[config.mk]
export PLATFORM = ihp-sg13g2
export DESIGN_NAME = leg_divider
export DESIGN_NICKNAME = d
export VERILOG_FILES = /design/src/rtl/leg_divider_pkg.sv /design/src/rtl/leg_div_counter.sv /design/src/rtl/leg_divider.sv
export SDC_FILE = /design/constraint.sdc
export NUM_CORES = 1
export LEC_CHECK = 0
export ABC_CLOCK_PERIOD_IN_PS = 1020
export BUFFER_PORTS_ARGS = -buffer_cell sg13g2_buf_2
export CORE_MARGIN = 20
export CORE_UTILIZATION = 54
export CTS_CLUSTER_DIAMETER = 80
export DETAILED_ROUTE_END_ITERATION = 8
export PLACE_DENSITY = 0.77
export SYNTH_ARGS = -nofsm -noshare
export SYNTH_HDL_FRONTEND = slang
export SYNTH_SLANG_ARGS = --single-unit
[constraint.sdc]
create_clock -name clk_leg -period 1.02 [get_ports clk_leg]
set_input_delay 0.153 -clock clk_leg [delete_from_list [all_inputs] [get_ports clk_leg]]
set_output_delay 0.153 -clock clk_leg [all_outputs]
set_load 0.05 [all_outputs]
[src/rtl/leg_divider_pkg.sv]
// Shared constants and helpers for the goose-leg animation clock divider.
package leg_divider_pkg;

    // Half-period defaults for a 5 Hz leg strobe on each board clock
    localparam int LEG_HALF_100M = 10_000_000;
    localparam int LEG_HALF_25M  = 2_500_000;

    function automatic int leg_cnt_w(input int n);
        return (n <= 1) ? 1 : $clog2(n);
    endfunction

endpackage

[src/rtl/leg_div_counter.sv]
// Modulo-MOD up-counter with enable and synchronous clear; flags the terminal value.
module leg_div_counter #(
    parameter int MOD = 4,
    parameter int W   = 2
) (
    input  logic         i_clk,
    input  logic         i_clr,
    input  logic         i_en,
    output logic [W-1:0] o_cnt,
    output logic         o_tc
);

    logic [W-1:0] r_cnt;
    logic         w_tc;

    assign w_tc  = (r_cnt == W'(MOD - 1));
    assign o_cnt = r_cnt;
    assign o_tc  = w_tc;

    always_ff @(posedge i_clk) begin
        if (i_clr)
            r_cnt <= '0;
        else if (i_en)
            r_cnt <= w_tc ? '0 : r_cnt + W'(1);
    end

endmodule

[src/rtl/leg_divider.sv]
// Programmable divider producing the leg-animation square wave plus a rise tick
// usable as a fast-clock enable.
module leg_divider
    import leg_divider_pkg::*;
#(
    parameter int HALF_PERIOD = LEG_HALF_100M
) (
    input  logic clk_leg,
    input  logic reset,
    input  logic en,
    output logic clk_out,
    output logic tick
);

    localparam int CNT_W = leg_cnt_w(HALF_PERIOD);

    if (HALF_PERIOD < 1) begin : g_bad_half_period
        $error("leg_divider: HALF_PERIOD must be >= 1");
    end

    logic [CNT_W-1:0] w_cnt;
    logic             w_tc;
    logic             r_clk_out;
    logic             r_tick;

    leg_div_counter #(
        .MOD (HALF_PERIOD),
        .W   (CNT_W)
    ) u_cnt (
        .i_clk (clk_leg),
        .i_clr (reset),
        .i_en  (en),
        .o_cnt (w_cnt),
        .o_tc  (w_tc)
    );

    // Toggle only on an enabled terminal cycle; tick marks the 0->1 edge
    always_ff @(posedge clk_leg) begin
        if (reset) begin
            r_clk_out <= 1'b0;
            r_tick    <= 1'b0;
        end else if (en && w_tc) begin
            r_clk_out <= ~r_clk_out;
            r_tick    <= ~r_clk_out;
        end else begin
            r_tick    <= 1'b0;
        end
    end

    assign clk_out = r_clk_out;
    assign tick    = r_tick;

endmodule

### Word level (Yosys, flattened, before mapping)

Index checks and enable logic that the tools add are counted.

* flip-flop bits (word level): 26
* latch bits: 0
* RAM bits: 0
* memory bits (read-only): 0
* output and inout bits: 2
* memories: 0

* add/subtract/negate cells: 1
* $mul: 0
* div/mod/pow operators: 0
* order comparisons: 0
* eq/ne operators: 1
* shift operators: 0
* muxes and demuxes: 1
* bitwise gates (word level): 2
* reductions and logical operators: 2

Operator list (number)
* $add 24x1->24 const B: 1
* $eq 24x24->1 const B: 1
* $mux 24: 1
* $not 1->1: 2
* $reduce_or 2->1: 1
* $logic_and 1x1->1: 1

### Logic depth before layout (Yosys ltp)

Gate-level depths: netlist (run 1).

* depth after elaboration: 4
* mapped depth: 6
* gate-level depth less buffers: 5

### Modules after synthesis

Synthesis (run 1) repeated with hierarchy kept, for this count alone.

* cells, all modules: 170
* area total of the unflattened synthesis: 2705.3 µm²

By module, submodules not included
* leg_div_counter: instances 1, cells each 162, area each 2545.6 µm²
* leg_divider: instances 1, cells each 8, area each 159.7 µm²

### Worst setup path before layout (run 1)

Ideal clock, no wire load.

* kind: reg-to-reg
* from: register u_cnt.r_cnt[0] (netlist: u_cnt.o_cnt[0])
* to: register u_cnt.r_cnt[23] (netlist: u_cnt.o_cnt[23])
* library setup time: 0.127 ns
* arrival: 1.010 ns
* setup slack: -0.117 ns
* stages on the path, launching flop included: 7
* path buffers: 1
* clock period less this slack: 1.137 ns
* cell sequence: dfrbpq_1 nand4_1 buf_4 nor4_2 nand2_2 or4_1 o21ai_1

* longest elaborated chain between the ends: 2

Ends and longest elaborated chain
* from (decl): line leg_div_counter.sv:13 `logic [W-1:0] r_cnt;`
* from (signal assigned): line leg_div_counter.sv:24 `r_cnt <= w_tc ? '0 : r_cnt + W'(1);`
* $add 24x1->24 or $eq 24x24->1 (tied branches): line leg_div_counter.sv:24, leg_div_counter.sv:16
* $mux 24 (*): line leg_div_counter.sv:24

Every way passes the cells marked *; elsewhere a longest branch is shown, timed or not.
A chain may end at the register's enable or synchronous reset.

### Worst setup path in the final report (run 1)

* from: register u_cnt.r_cnt[2] (netlist: u_cnt.o_cnt[2])
* to: register r_clk_out (netlist: clk_out)

* longest elaborated chain between the ends: 2

Ends and longest elaborated chain
* $eq 24x24->1: line leg_div_counter.sv:16 `assign w_tc = (r_cnt == W'(MOD - 1));`
* $logic_and 1x1->1: line leg_divider.sv:42 `end else if (en && w_tc) begin`
* to (signal assigned): line leg_divider.sv:43 `r_clk_out <= ~r_clk_out;`
* to (decl): line leg_divider.sv:23 `logic r_clk_out;`

No other way between the ends.

==> results of run 1 <==
==> synth_stat cells <==
cell / count
nor4_2: 1
nor4_1: 3
nand2b_2: 1
a221oi_1: 1
a21oi_1: 1
nor3_1: 3
or4_1: 3
inv_1: 3
xnor2_1: 7
nand2_1: 9
o21ai_1: 4
xor2_1: 14
nor2_1: 27
buf_1: 2
tiehi: 1
mux2_1: 1
and2_1: 2
and3_1: 1
dfrbpq_1: 26
buf_4: 1
nand4_1: 9
nor2b_1: 4
nand3_1: 9
nand2_2: 1
and4_1: 2
==> state kept, by name, indices dropped and copies added (netlist names) <==
| name | count |
|---|---|
| clk_out | 1 |
| tick | 1 |
| u_cnt.o_cnt | 24 |
==> cells by family (layout without fill, tap and decap cells) <==
group	count (synthesis)	in the layout	synth area share [%]
AOI/OAI and AO/OA	6	6	2.50
xor gates and xnor gates	21	21	12.7
and+or+nand+nor	75	75	28.7
DFF	26	26	53.1
buffers and inverters	6	72	1.89
other	1	26	0.303
muxes	1	1	0.757
==> area by class of cell <==
class | count | area, sq um
sequential | 26 | 1280
timing repair buffer | 62 | 492
inverter | 3 | 16.3
clock buffer | 5 | 45.4
multi-input combinational | 103 | 1130
clock inverter | 2 | 10.9
fill | 147 | 840
tie | 26 | 189
==> through the flow <==
| stage | hold slack, ns | utilization [%] | setup TNS (ns) |
|---|---|---|---|
| 2_1_floorplan | 0.275 | - | -0.232 |
| 3_3_place_gp | 0.291 | 72.7 | -0.655 |
| 3_5_place_dp | 0.285 | 72.7 | -0.726 |
| 4_1_cts | 0.116 | 76.1 | -0.700 |
| 5_1_grt | 0.113 | 79.0 | -3.76 |
| 6_report | 0.133 | 79.0 | -2.01 |
==> how the worst max path moves through the flow <==
stage / start / endpoint / slack, ns / cells past startpoint
6_report: u_cnt.o_cnt[2] / clk_out / -0.14 / 8
5_1_grt: u_cnt.o_cnt[2] / u_cnt.o_cnt[2] / -0.23 / 12
4_1_cts: u_cnt.o_cnt[6] / u_cnt.o_cnt[22] / -0.07 / 6
3_5_place_dp: u_cnt.o_cnt[4] / u_cnt.o_cnt[10] / -0.08 / 7
3_3_place_gp: en / clk_out / -0.07 / 8
2_1_floorplan: u_cnt.o_cnt[2] / u_cnt.o_cnt[23] / -0.05 / 6
==> cells in the final DEF, fill, tap and decap left out <==
cell,instances
xnor2_1,7
and3_1,1
nand4_1,9
dfrbpq_1,20
nand2_1,6
a221oi_1,1
and4_1,2
nor3_2,3
buf_2,15
nor2b_1,4
buf_8,1
nand3_1,9
inv_1,5
buf_1,50
mux2_1,1
nor2_2,1
nand2_2,4
a21oi_1,1
and2_1,2
o21ai_1,4
or4_1,3
dfrbpq_2,6
tiehi,26
nor4_1,1
nor2_1,26
nor4_2,3
xor2_1,14
buf_4,1
nand2b_2,1
==> power groups by stage <==
stage	clock, mW	sequential [mW]	combinational [mW]
4_1_cts	0.322	1.38	0.0421
3_3_place_gp	0	1.41	0.0398
2_1_floorplan	0	1.41	0.0254
6_report	0.314	1.38	0.0472
5_1_grt	0.365	1.37	0.0533
3_5_place_dp	0	1.41	0.0415
==> critical path: stages, from the launching register on <==
cell and delay (ns):
dfrbpq_1 0.21, nand4_1 0.14, buf_4 0.12, buf_1 0.08
nor3_2 0.10, nand4_1 0.12, buf_2 0.12, xor2_1 0.10
nor2_1 0.05
==> metal layers <==
metal | vias to the layer above | wire (um) | global-route usage [%]
Metal4 | 0 | 181 | 0.175
Metal2 | 558 | 2350 | 14.0
Metal1 | 640 | - | -
Metal5 | - | 0 | 0
Metal3 | 39 | 1780 | 7.87
==> what timing repair did <==
action,in CTS,in global routing
resized for setup,12,3
pin swaps,10,9
setup endpoints to repair,18,21
setup buffers,4,13
==> results.yml, run 1 <==
synthesis:
  netlist_instances: 136
  synth-seq-cells: 26
  ys_seq_area_share_pct: 53.1
  ys_top_cells_by_area: "dfrbpq_1, xor2_1, nor2_1"
  syn_area_sq_mm: 0.00240
  yosysUniqueCellTypes: 25
  synth_top_area_share_pct: 53.1
  synth_area_per_cell_sq_um: 17.6
  yosys_warnings: 1
  synth_top_cell_by_area: "dfrbpq_1"
place:
  dp_cells: 203
  placed_area_sq_mm: 0.00291
  dpl.hpwl_um: 2950
  io_buffers: 4
  pre_cts_ws_ns: -0.0778
  gp_congestion: 0.453
timing:
  drv_fanout: 0
  layout_setup_ws_ns: -0.143
  slew_headroom_pct: 91.8
  finClkSkew_ns: 0.00798
  slew_viol_final: 0
  setup_viol: 22
  fin_crit_ns: 1.16
  rsz0062_at_grt: "yes"
  max_freq_mhz: 860
  period_share_pct: 114
  hold_violations: 0
  tightest_slew_ns: 0.207
setup_path:
  reg2reg_slack_ns: -0.14
  r2r_end: "clk_out"
  timing.rr.start: "u_cnt.o_cnt[2]"
  reg2regPathDepth: 8
  start_kind: "flop"
  worstPathArrival_ns: 1.25
  crit_path_end_kind: "flop"
  worstSetupPathType: "reg -> reg"
  crit_required_ns: 1.11
  worst-path-max-fanout: 5
status:
  status: "finished, violations left"
  violations: "negative setup slack"
final_layout:
  layout-drive-gt1-share_pct: 15.4
  area_delta_synth_final_pct: 32.1
  final_area_sq_mm: 0.00317
  instances_no_fill: 227
  nets: 230
  diodes: 0
clock_network:
  cts_buffers: 5
  root_buffer: "buf_2"
  clk_path_buf_depth: 2
  hold_buffers: 0
  clk_latency_ns: 0.21
  path_clk_slew_ns: 0.07
  h-tree-depth: 2
  clock_sinks: 26
  cts_tree: "built"
pwr:
  swShare_pct: 14.0
  power.total_mw: 1.74
  switchingPower_mw: 0.244
  pwr-share-comb_pct: 2.7
  sequentialPowerShare_pct: 79.2
  peakVddDrop_uv: 5880
  intPower_mw: 1.49
  p_leak_nw: 71.6
  p_per_area_mw_per_mm2: 549
  clock_power_share_pct: 18.0
hold_path:
  min_to: "clk_out"
  min_path_cells: 2
  hold_path_class: "in -> reg"
  hold_start: "reset"
global_routing:
  grt_start_max_net_pins: 9
  grt_pass1_wl_um: 6480
  first_global_vias: 1159
  grt_overflow: 0
  antenna_found_initial: 0
  grtUsageTotal_pct: 5.31
die:
  die_w_um: 107
  core_sq_mm: 0.00401
  dieHeight_um: 107
  io_pins: 5
  die_area_sq_mm: 0.0114
  row_count: 16
  tap_cells: 0
  start_util_pct: 59.8
flow_run:
  maxCapViolations: 0
route:
  drc: 0
  drt_iter0_markers: 93
  vias: 1237
  ant_nets: 0
  drt_first_pass_iters: 4
  routed_wl_um: 4310
  drt-wirelength-per-cell_um: 19.0
  via_per_inst: 5.45
Power figures use the tool's default switching activity.
==> run 2, diff against run 1 <==
Settings changed: ABC_AREA set to 1.
==> results.yml, run 2 <==
route:
  drt-wirelength-per-cell_um: 18.0
  via_per_inst: 5.21
  vias: 1303
  routed_wl_um: 4510
  drc: 0
  drt_first_pass_iters: 4
  ant_nets: 0
  drt_iter0_markers: 69
pwr:
  intPower_mw: 1.50
  clock_power_share_pct: 18.2
  p_per_area_mw_per_mm2: 540
  switchingPower_mw: 0.262
  peakVddDrop_uv: 5300
  swShare_pct: 14.9
  sequentialPowerShare_pct: 77.9
  p_leak_nw: 63.3
  pwr-share-comb_pct: 3.9
synthesis:
  ys_seq_area_share_pct: 53.3
  netlist_instances: 165
  synthFlopType: "dfrbpq_1"
  synth_top_area_share_pct: 53.3
  yosys_warnings: 1
  synth_top_cell_by_area: "dfrbpq_1"
  synth_common_cells: "nand2_1, nor2_1, dfrbpq_1, nor3_1, inv_1"
  yosys.cell_count.top_type: "nand2_1"
  yosysUniqueCellTypes: 19
  synth-seq-cells: 26
  syn_area_sq_mm: 0.00239
  synth_area_per_cell_sq_um: 14.5
  ys_top_cells_by_area: "dfrbpq_1, nand2_1, nor2_1"
final_layout:
  final_common_cell: "buf_1"
  area_delta_synth_final_pct: 36.6
  nets: 253
  seq_area_sq_mm: 0.00129
  final.fill_count: 166
  final_area_sq_mm: 0.00326
  multi_input_area_sq_mm: 0.00115
  largest_reg_flops: 24
  final_util_pct: 81.5
  instances_no_fill: 250
  layout-drive-gt1-share_pct: 32.0
  diodes: 0
  final_cell_mix: "buf_1, tiehi, buf_2"
place:
  gp_congestion: 0.470
  pre_cts_ws_ns: -0.100
  placed_area_sq_mm: 0.00281
  dp_cells: 222
  dpl.hpwl_um: 2860
  io_buffers: 4
global_routing:
  grt_overflow: 0
  grt_pass1_wl_um: 6580
  antenna_found_initial: 0
  grt_start_max_net_pins: 8
  grtUsageTotal_pct: 5.24
  first_global_vias: 1260
timing:
  drv_fanout: 0
  hold_violations: 0
  tightest_slew_ns: 0.202
  slew_viol_final: 0
  finClkSkew_ns: 0.00564
  rsz0062_at_grt: "yes"
  setup_tns_ns: -0.779
  max_freq_mhz: 904
  slew_headroom_pct: 92.0
  layout_setup_ws_ns: -0.0856
  fin_crit_ns: 1.11
  period_share_pct: 108
  setup_viol: 18
die:
  core_sq_mm: 0.00401
  tap_cells: 0
  die_w_um: 107
  dieHeight_um: 107
  row_count: 16
  die_area_sq_mm: 0.0113
  io_pins: 5
  start_util_pct: 59.6
clock_network:
  root_buffer: "buf_2"
  clk_latency_ns: 0.21
  h-tree-depth: 2
  cts_tree: "built"
  clock_sinks: 26
  path_clk_slew_ns: 0.08
  clk_path_buf_depth: 2
  cts_buffers: 5
setup_path:
  path_delay_family: "simple AND/OR/NAND/NOR gates"
  cp_num_buf_inv: 2
  timing.rr.start: "u_cnt.o_cnt[4]"
  crit_top_cell: "nand2_2"
  crit_path_end_kind: "flop"
  worstPathArrival_ns: 1.21
  start_kind: "flop"
  worst-path-max-fanout: 4
  crit_required_ns: 1.12
  worstSetupPathType: "reg -> reg"
  reg2reg_slack_ns: -0.09
  crit_slowest_cell: "dfrbpq_2"
  r2r_end: "u_cnt.o_cnt[12]"
  reg2regPathDepth: 10
  critPathMaxStageDelay_ns: 0.21
  crit_chain: "nand2_2 -> nor2_2 -> nand2_2 -> buf_1 -> nor2_2 -> nand2_2 -> nand2b_2 -> nand2_2 -> buf_2 -> nor3_1"
flow_run:
  maxCapViolations: 0
hold_path:
  hold_path_class: "in -> reg"
  min_path_cells: 2
  min_to: "u_cnt.o_cnt[16]"
  hold_start: "reset"
status:
  violations: "negative setup slack"
  status: "finished, violations left"
-- run 2: what timing repair did --
| item | 4_1_cts | 5_1_grt |
|---|---|---|
| setup buffers | 12 | 13 |
| hold buffers | 0 | 0 |
| pin swaps | 12 | 18 |
| endpoints found under the setup margin | 15 | 21 |
| resized for setup | 11 | 50 |
-- run 2: worst register-to-register path, stage by stage (launching register included) --
cell and delay, ns:
dfrbpq_2 0.21, nand2_2 0.07, nor2_2 0.06, nand2_2 0.08, buf_1 0.09, nor2_2 0.08, nand2_2 0.06, nand2b_2 0.14
nand2_2 0.08, buf_2 0.10, nor3_1 0.04
-- run 2: per-layer routing --
| layer | GRT usage (%) | routed length (um) | up-vias |
|---|---|---|---|
| Metal5 | 0 | 0 | - |
| Metal2 | 12.9 | 2420 | 574 |
| Metal3 | 8.55 | 1870 | 38 |
| Metal1 | - | - | 691 |
| Metal4 | 0.0438 | 216 | 0 |
-- run 2: cells by family after synthesis --
group | Yosys count | synth area share [%]
compound gates | 11 | 4.18
buf+inv | 20 | 4.86
flops | 26 | 53.3
simple gates | 107 | 37.4
other cells | 1 | 0.304
-- run 2: worst max path at each step --
| stage | startpoint | endpoint | slack, ns | cells past startpoint |
|---|---|---|---|---|
| 3_5_place_dp | u_cnt.o_cnt[2] | u_cnt.o_cnt[17] | -0.10 | 8 |
| 5_1_grt | u_cnt.o_cnt[4] | u_cnt.o_cnt[10] | -0.18 | 11 |
| 4_1_cts | u_cnt.o_cnt[4] | u_cnt.o_cnt[18] | -0.05 | 9 |
| 2_1_floorplan | u_cnt.o_cnt[1] | u_cnt.o_cnt[17] | 0.05 | 9 |
| 6_report | u_cnt.o_cnt[4] | u_cnt.o_cnt[12] | -0.09 | 10 |
| 3_3_place_gp | u_cnt.o_cnt[9] | clk_out | -0.08 | 9 |
-- run 2: final cells by class --
type,count,share of cell area (%)
Tie cell,26,5.78
Timing Repair Buffer,56,14.7
Clock buffer,5,1.39
Multi-Input combinational cell,118,35.2
Inverter,17,3.00
Clock inverter,2,0.334
Sequential cell,26,39.5
-- run 2: per-stage QoR --
step / hold WS, ns / total power, mW
3_3_place_gp: 0.276 / 1.45
2_1_floorplan: 0.280 / 1.44
4_1_cts: 0.0746 / 1.75
5_1_grt: 0.0756 / 1.81
3_5_place_dp: 0.284 / 1.45
6_report: 0.0903 / 1.76
-- run 2: power by group through the flow --
stage	Clock (mW)	Combinational, mW	Sequential (mW)
2_1_floorplan	0	0.0331	1.40
3_3_place_gp	0	0.0499	1.40
3_5_place_dp	0	0.0514	1.40
4_1_cts	0.326	0.0527	1.37
5_1_grt	0.363	0.0774	1.37
6_report	0.321	0.0687	1.37
==> run 3, diff against run 2 <==
Settings changed: CORE_UTILIZATION 54 to 35, PLACE_DENSITY 0.77 to not set.
==> results.yml, run 3 (same netlist as run 2, synthesis figures left out) <==
status:
  status: "finished, violations left"
  violations: "negative setup slack"
pwr:
  power.total_mw: 1.85
  p_per_area_mw_per_mm2: 584
  p_leak_nw: 218
  peakVddDrop_uv: 3770
timing:
  layout_setup_ws_ns: -0.0335
  slew_headroom_pct: 92.3
  fin_crit_ns: 1.05
  finClkSkew_ns: 0.00336
  drv_fanout: 0
  setup_viol: 6
  period_share_pct: 103
  hold_violations: 0
  max_freq_mhz: 949
  rsz0062_at_grt: "yes"
  slew_viol_final: 0
  tightest_slew_ns: 0.193
die:
  die_w_um: 123
  dieHeight_um: 123
  die_area_sq_mm: 0.0150
  start_util_pct: 36.7
  tap_cells: 0
  core_sq_mm: 0.00652
  row_count: 21
  io_pins: 5
setup_path:
  crit_top_cell: "nand2_1"
  crit_chain: "nand2_1 -> nor2b_1 -> nand2_1 -> nor2_2 -> nand3_1 -> buf_4 -> nor2b_2 -> buf_1 -> nor2_1 -> nor3_2"
  crit_path_end_kind: "flop"
  crit_cells: 10
  crit_slowest_cell: "dfrbpq_1"
  cp_num_buf_inv: 2
  start_kind: "flop"
  worstPathArrival_ns: 1.12
  worstSetupPathType: "reg -> reg"
  reg2regPathDepth: 10
  crit_required_ns: 1.09
  path_delay_family: "simple AND/OR/NAND/NOR gates"
  worst-path-max-fanout: 4
  critPathMaxStageDelay_ns: 0.21
hold_path:
  hold_path_class: "in -> reg"
  min_path_cells: 2
final_layout:
  diodes: 0
  multi_input_area_sq_mm: 0.00110
  layout-drive-gt1-share_pct: 21.1
  nets: 250
  final_common_cell: "buf_1"
  final_cell_mix: "buf_1, tiehi, nand2_1"
  instances_no_fill: 247
  final.fill_count: 408
  seq_area_sq_mm: 0.00128
  largest_reg_flops: 24
  area_delta_synth_final_pct: 32.3
global_routing:
  grtUsageTotal_pct: 3.80
  grt_pass1_wl_um: 6670
  grt_overflow: 0
  antenna_found_initial: 0
  first_global_vias: 1272
  grt_start_max_net_pins: 9
place:
  io_buffers: 4
  gp_congestion: 0.467
  dp_cells: 231
  dpl.hpwl_um: 2970
clock_network:
  cts_buffers: 5
  clk_path_buf_depth: 2
  h-tree-depth: 2
  clock_sinks: 26
  cts_tree: "built"
  clk_latency_ns: 0.19
  root_buffer: "buf_4"
  path_clk_slew_ns: 0.05
route:
  routed_wl_um: 3930
  drt_iter0_markers: 48
  vias: 1189
  drt_first_pass_iters: 4
  ant_nets: 0
  via_per_inst: 4.81
  drc: 0
  drt-wirelength-per-cell_um: 15.9
flow_run:
  maxCapViolations: 0
==> run 3: worst paths after layout <==
kind                                startpoint         endpoint  slack (ns)
worst max-delay path            u_cnt.o_cnt[8]  u_cnt.o_cnt[16]       -0.03
worst min-delay path                     reset   u_cnt.o_cnt[8]        0.12
worst max register to register  u_cnt.o_cnt[8]  u_cnt.o_cnt[16]       -0.03
worst min register to register         clk_out             tick        0.28
==> run 3: layout make-up <==
type / count / share of cell area, %
Multi-Input combinational cell: 118 / 34.8
Tie cell: 26 / 5.97
Sequential cell: 26 / 40.5
Timing Repair Buffer: 53 / 13.1
Inverter: 17 / 2.98
Clock inverter: 2 / 0.344
Clock buffer: 5 / 2.29
==> run 3: layer usage <==
layer   global-route usage (%)  routed length (um)  up-vias
Metal3                    5.97                1570        9
Metal5                       0                   0        -
Metal4                       0                  65        0
Metal1                       -                   -      683
Metal2                    9.70                2300      497
==> run 3: power by group <==
group / internal, mW / switching [mW] / total (mW)
logic: 0.0160 / 0.0392 / 0.0552
clock network: 0.187 / 0.220 / 0.407
registers: 1.38 / 0.00216 / 1.38
==> run 3: worst reg2reg max path: cells and delay by family (launching register included) <==
kind / cells / stage delay, ns
AND/OR/NAND/NOR: 8 / 0.54
buffers and inverters: 2 / 0.19
flip-flops: 1 / 0.21
==> run 3: repair_timing <==
action,CTS,global route
hold buffers,0,0
resized for setup,10,22
setup endpoints to repair,14,20
setup buffers,7,5
pin swaps,4,11
==> run 3: metrics by stage <==
step           utilization, %  hold slack, ns  area, sq um  TNS (ns)  setup WS (ns)
3_5_place_dp             44.1           0.282         2880    -0.207        -0.0783
5_1_grt                  48.5           0.110         3160     -1.65         -0.147
3_3_place_gp             44.1           0.282         2880   -0.0523        -0.0257
2_1_floorplan               -           0.280         2570         0         0.0498
4_1_cts                  47.1           0.120         3070    -0.210        -0.0602
6_report                 48.5           0.119         3160    -0.103        -0.0335
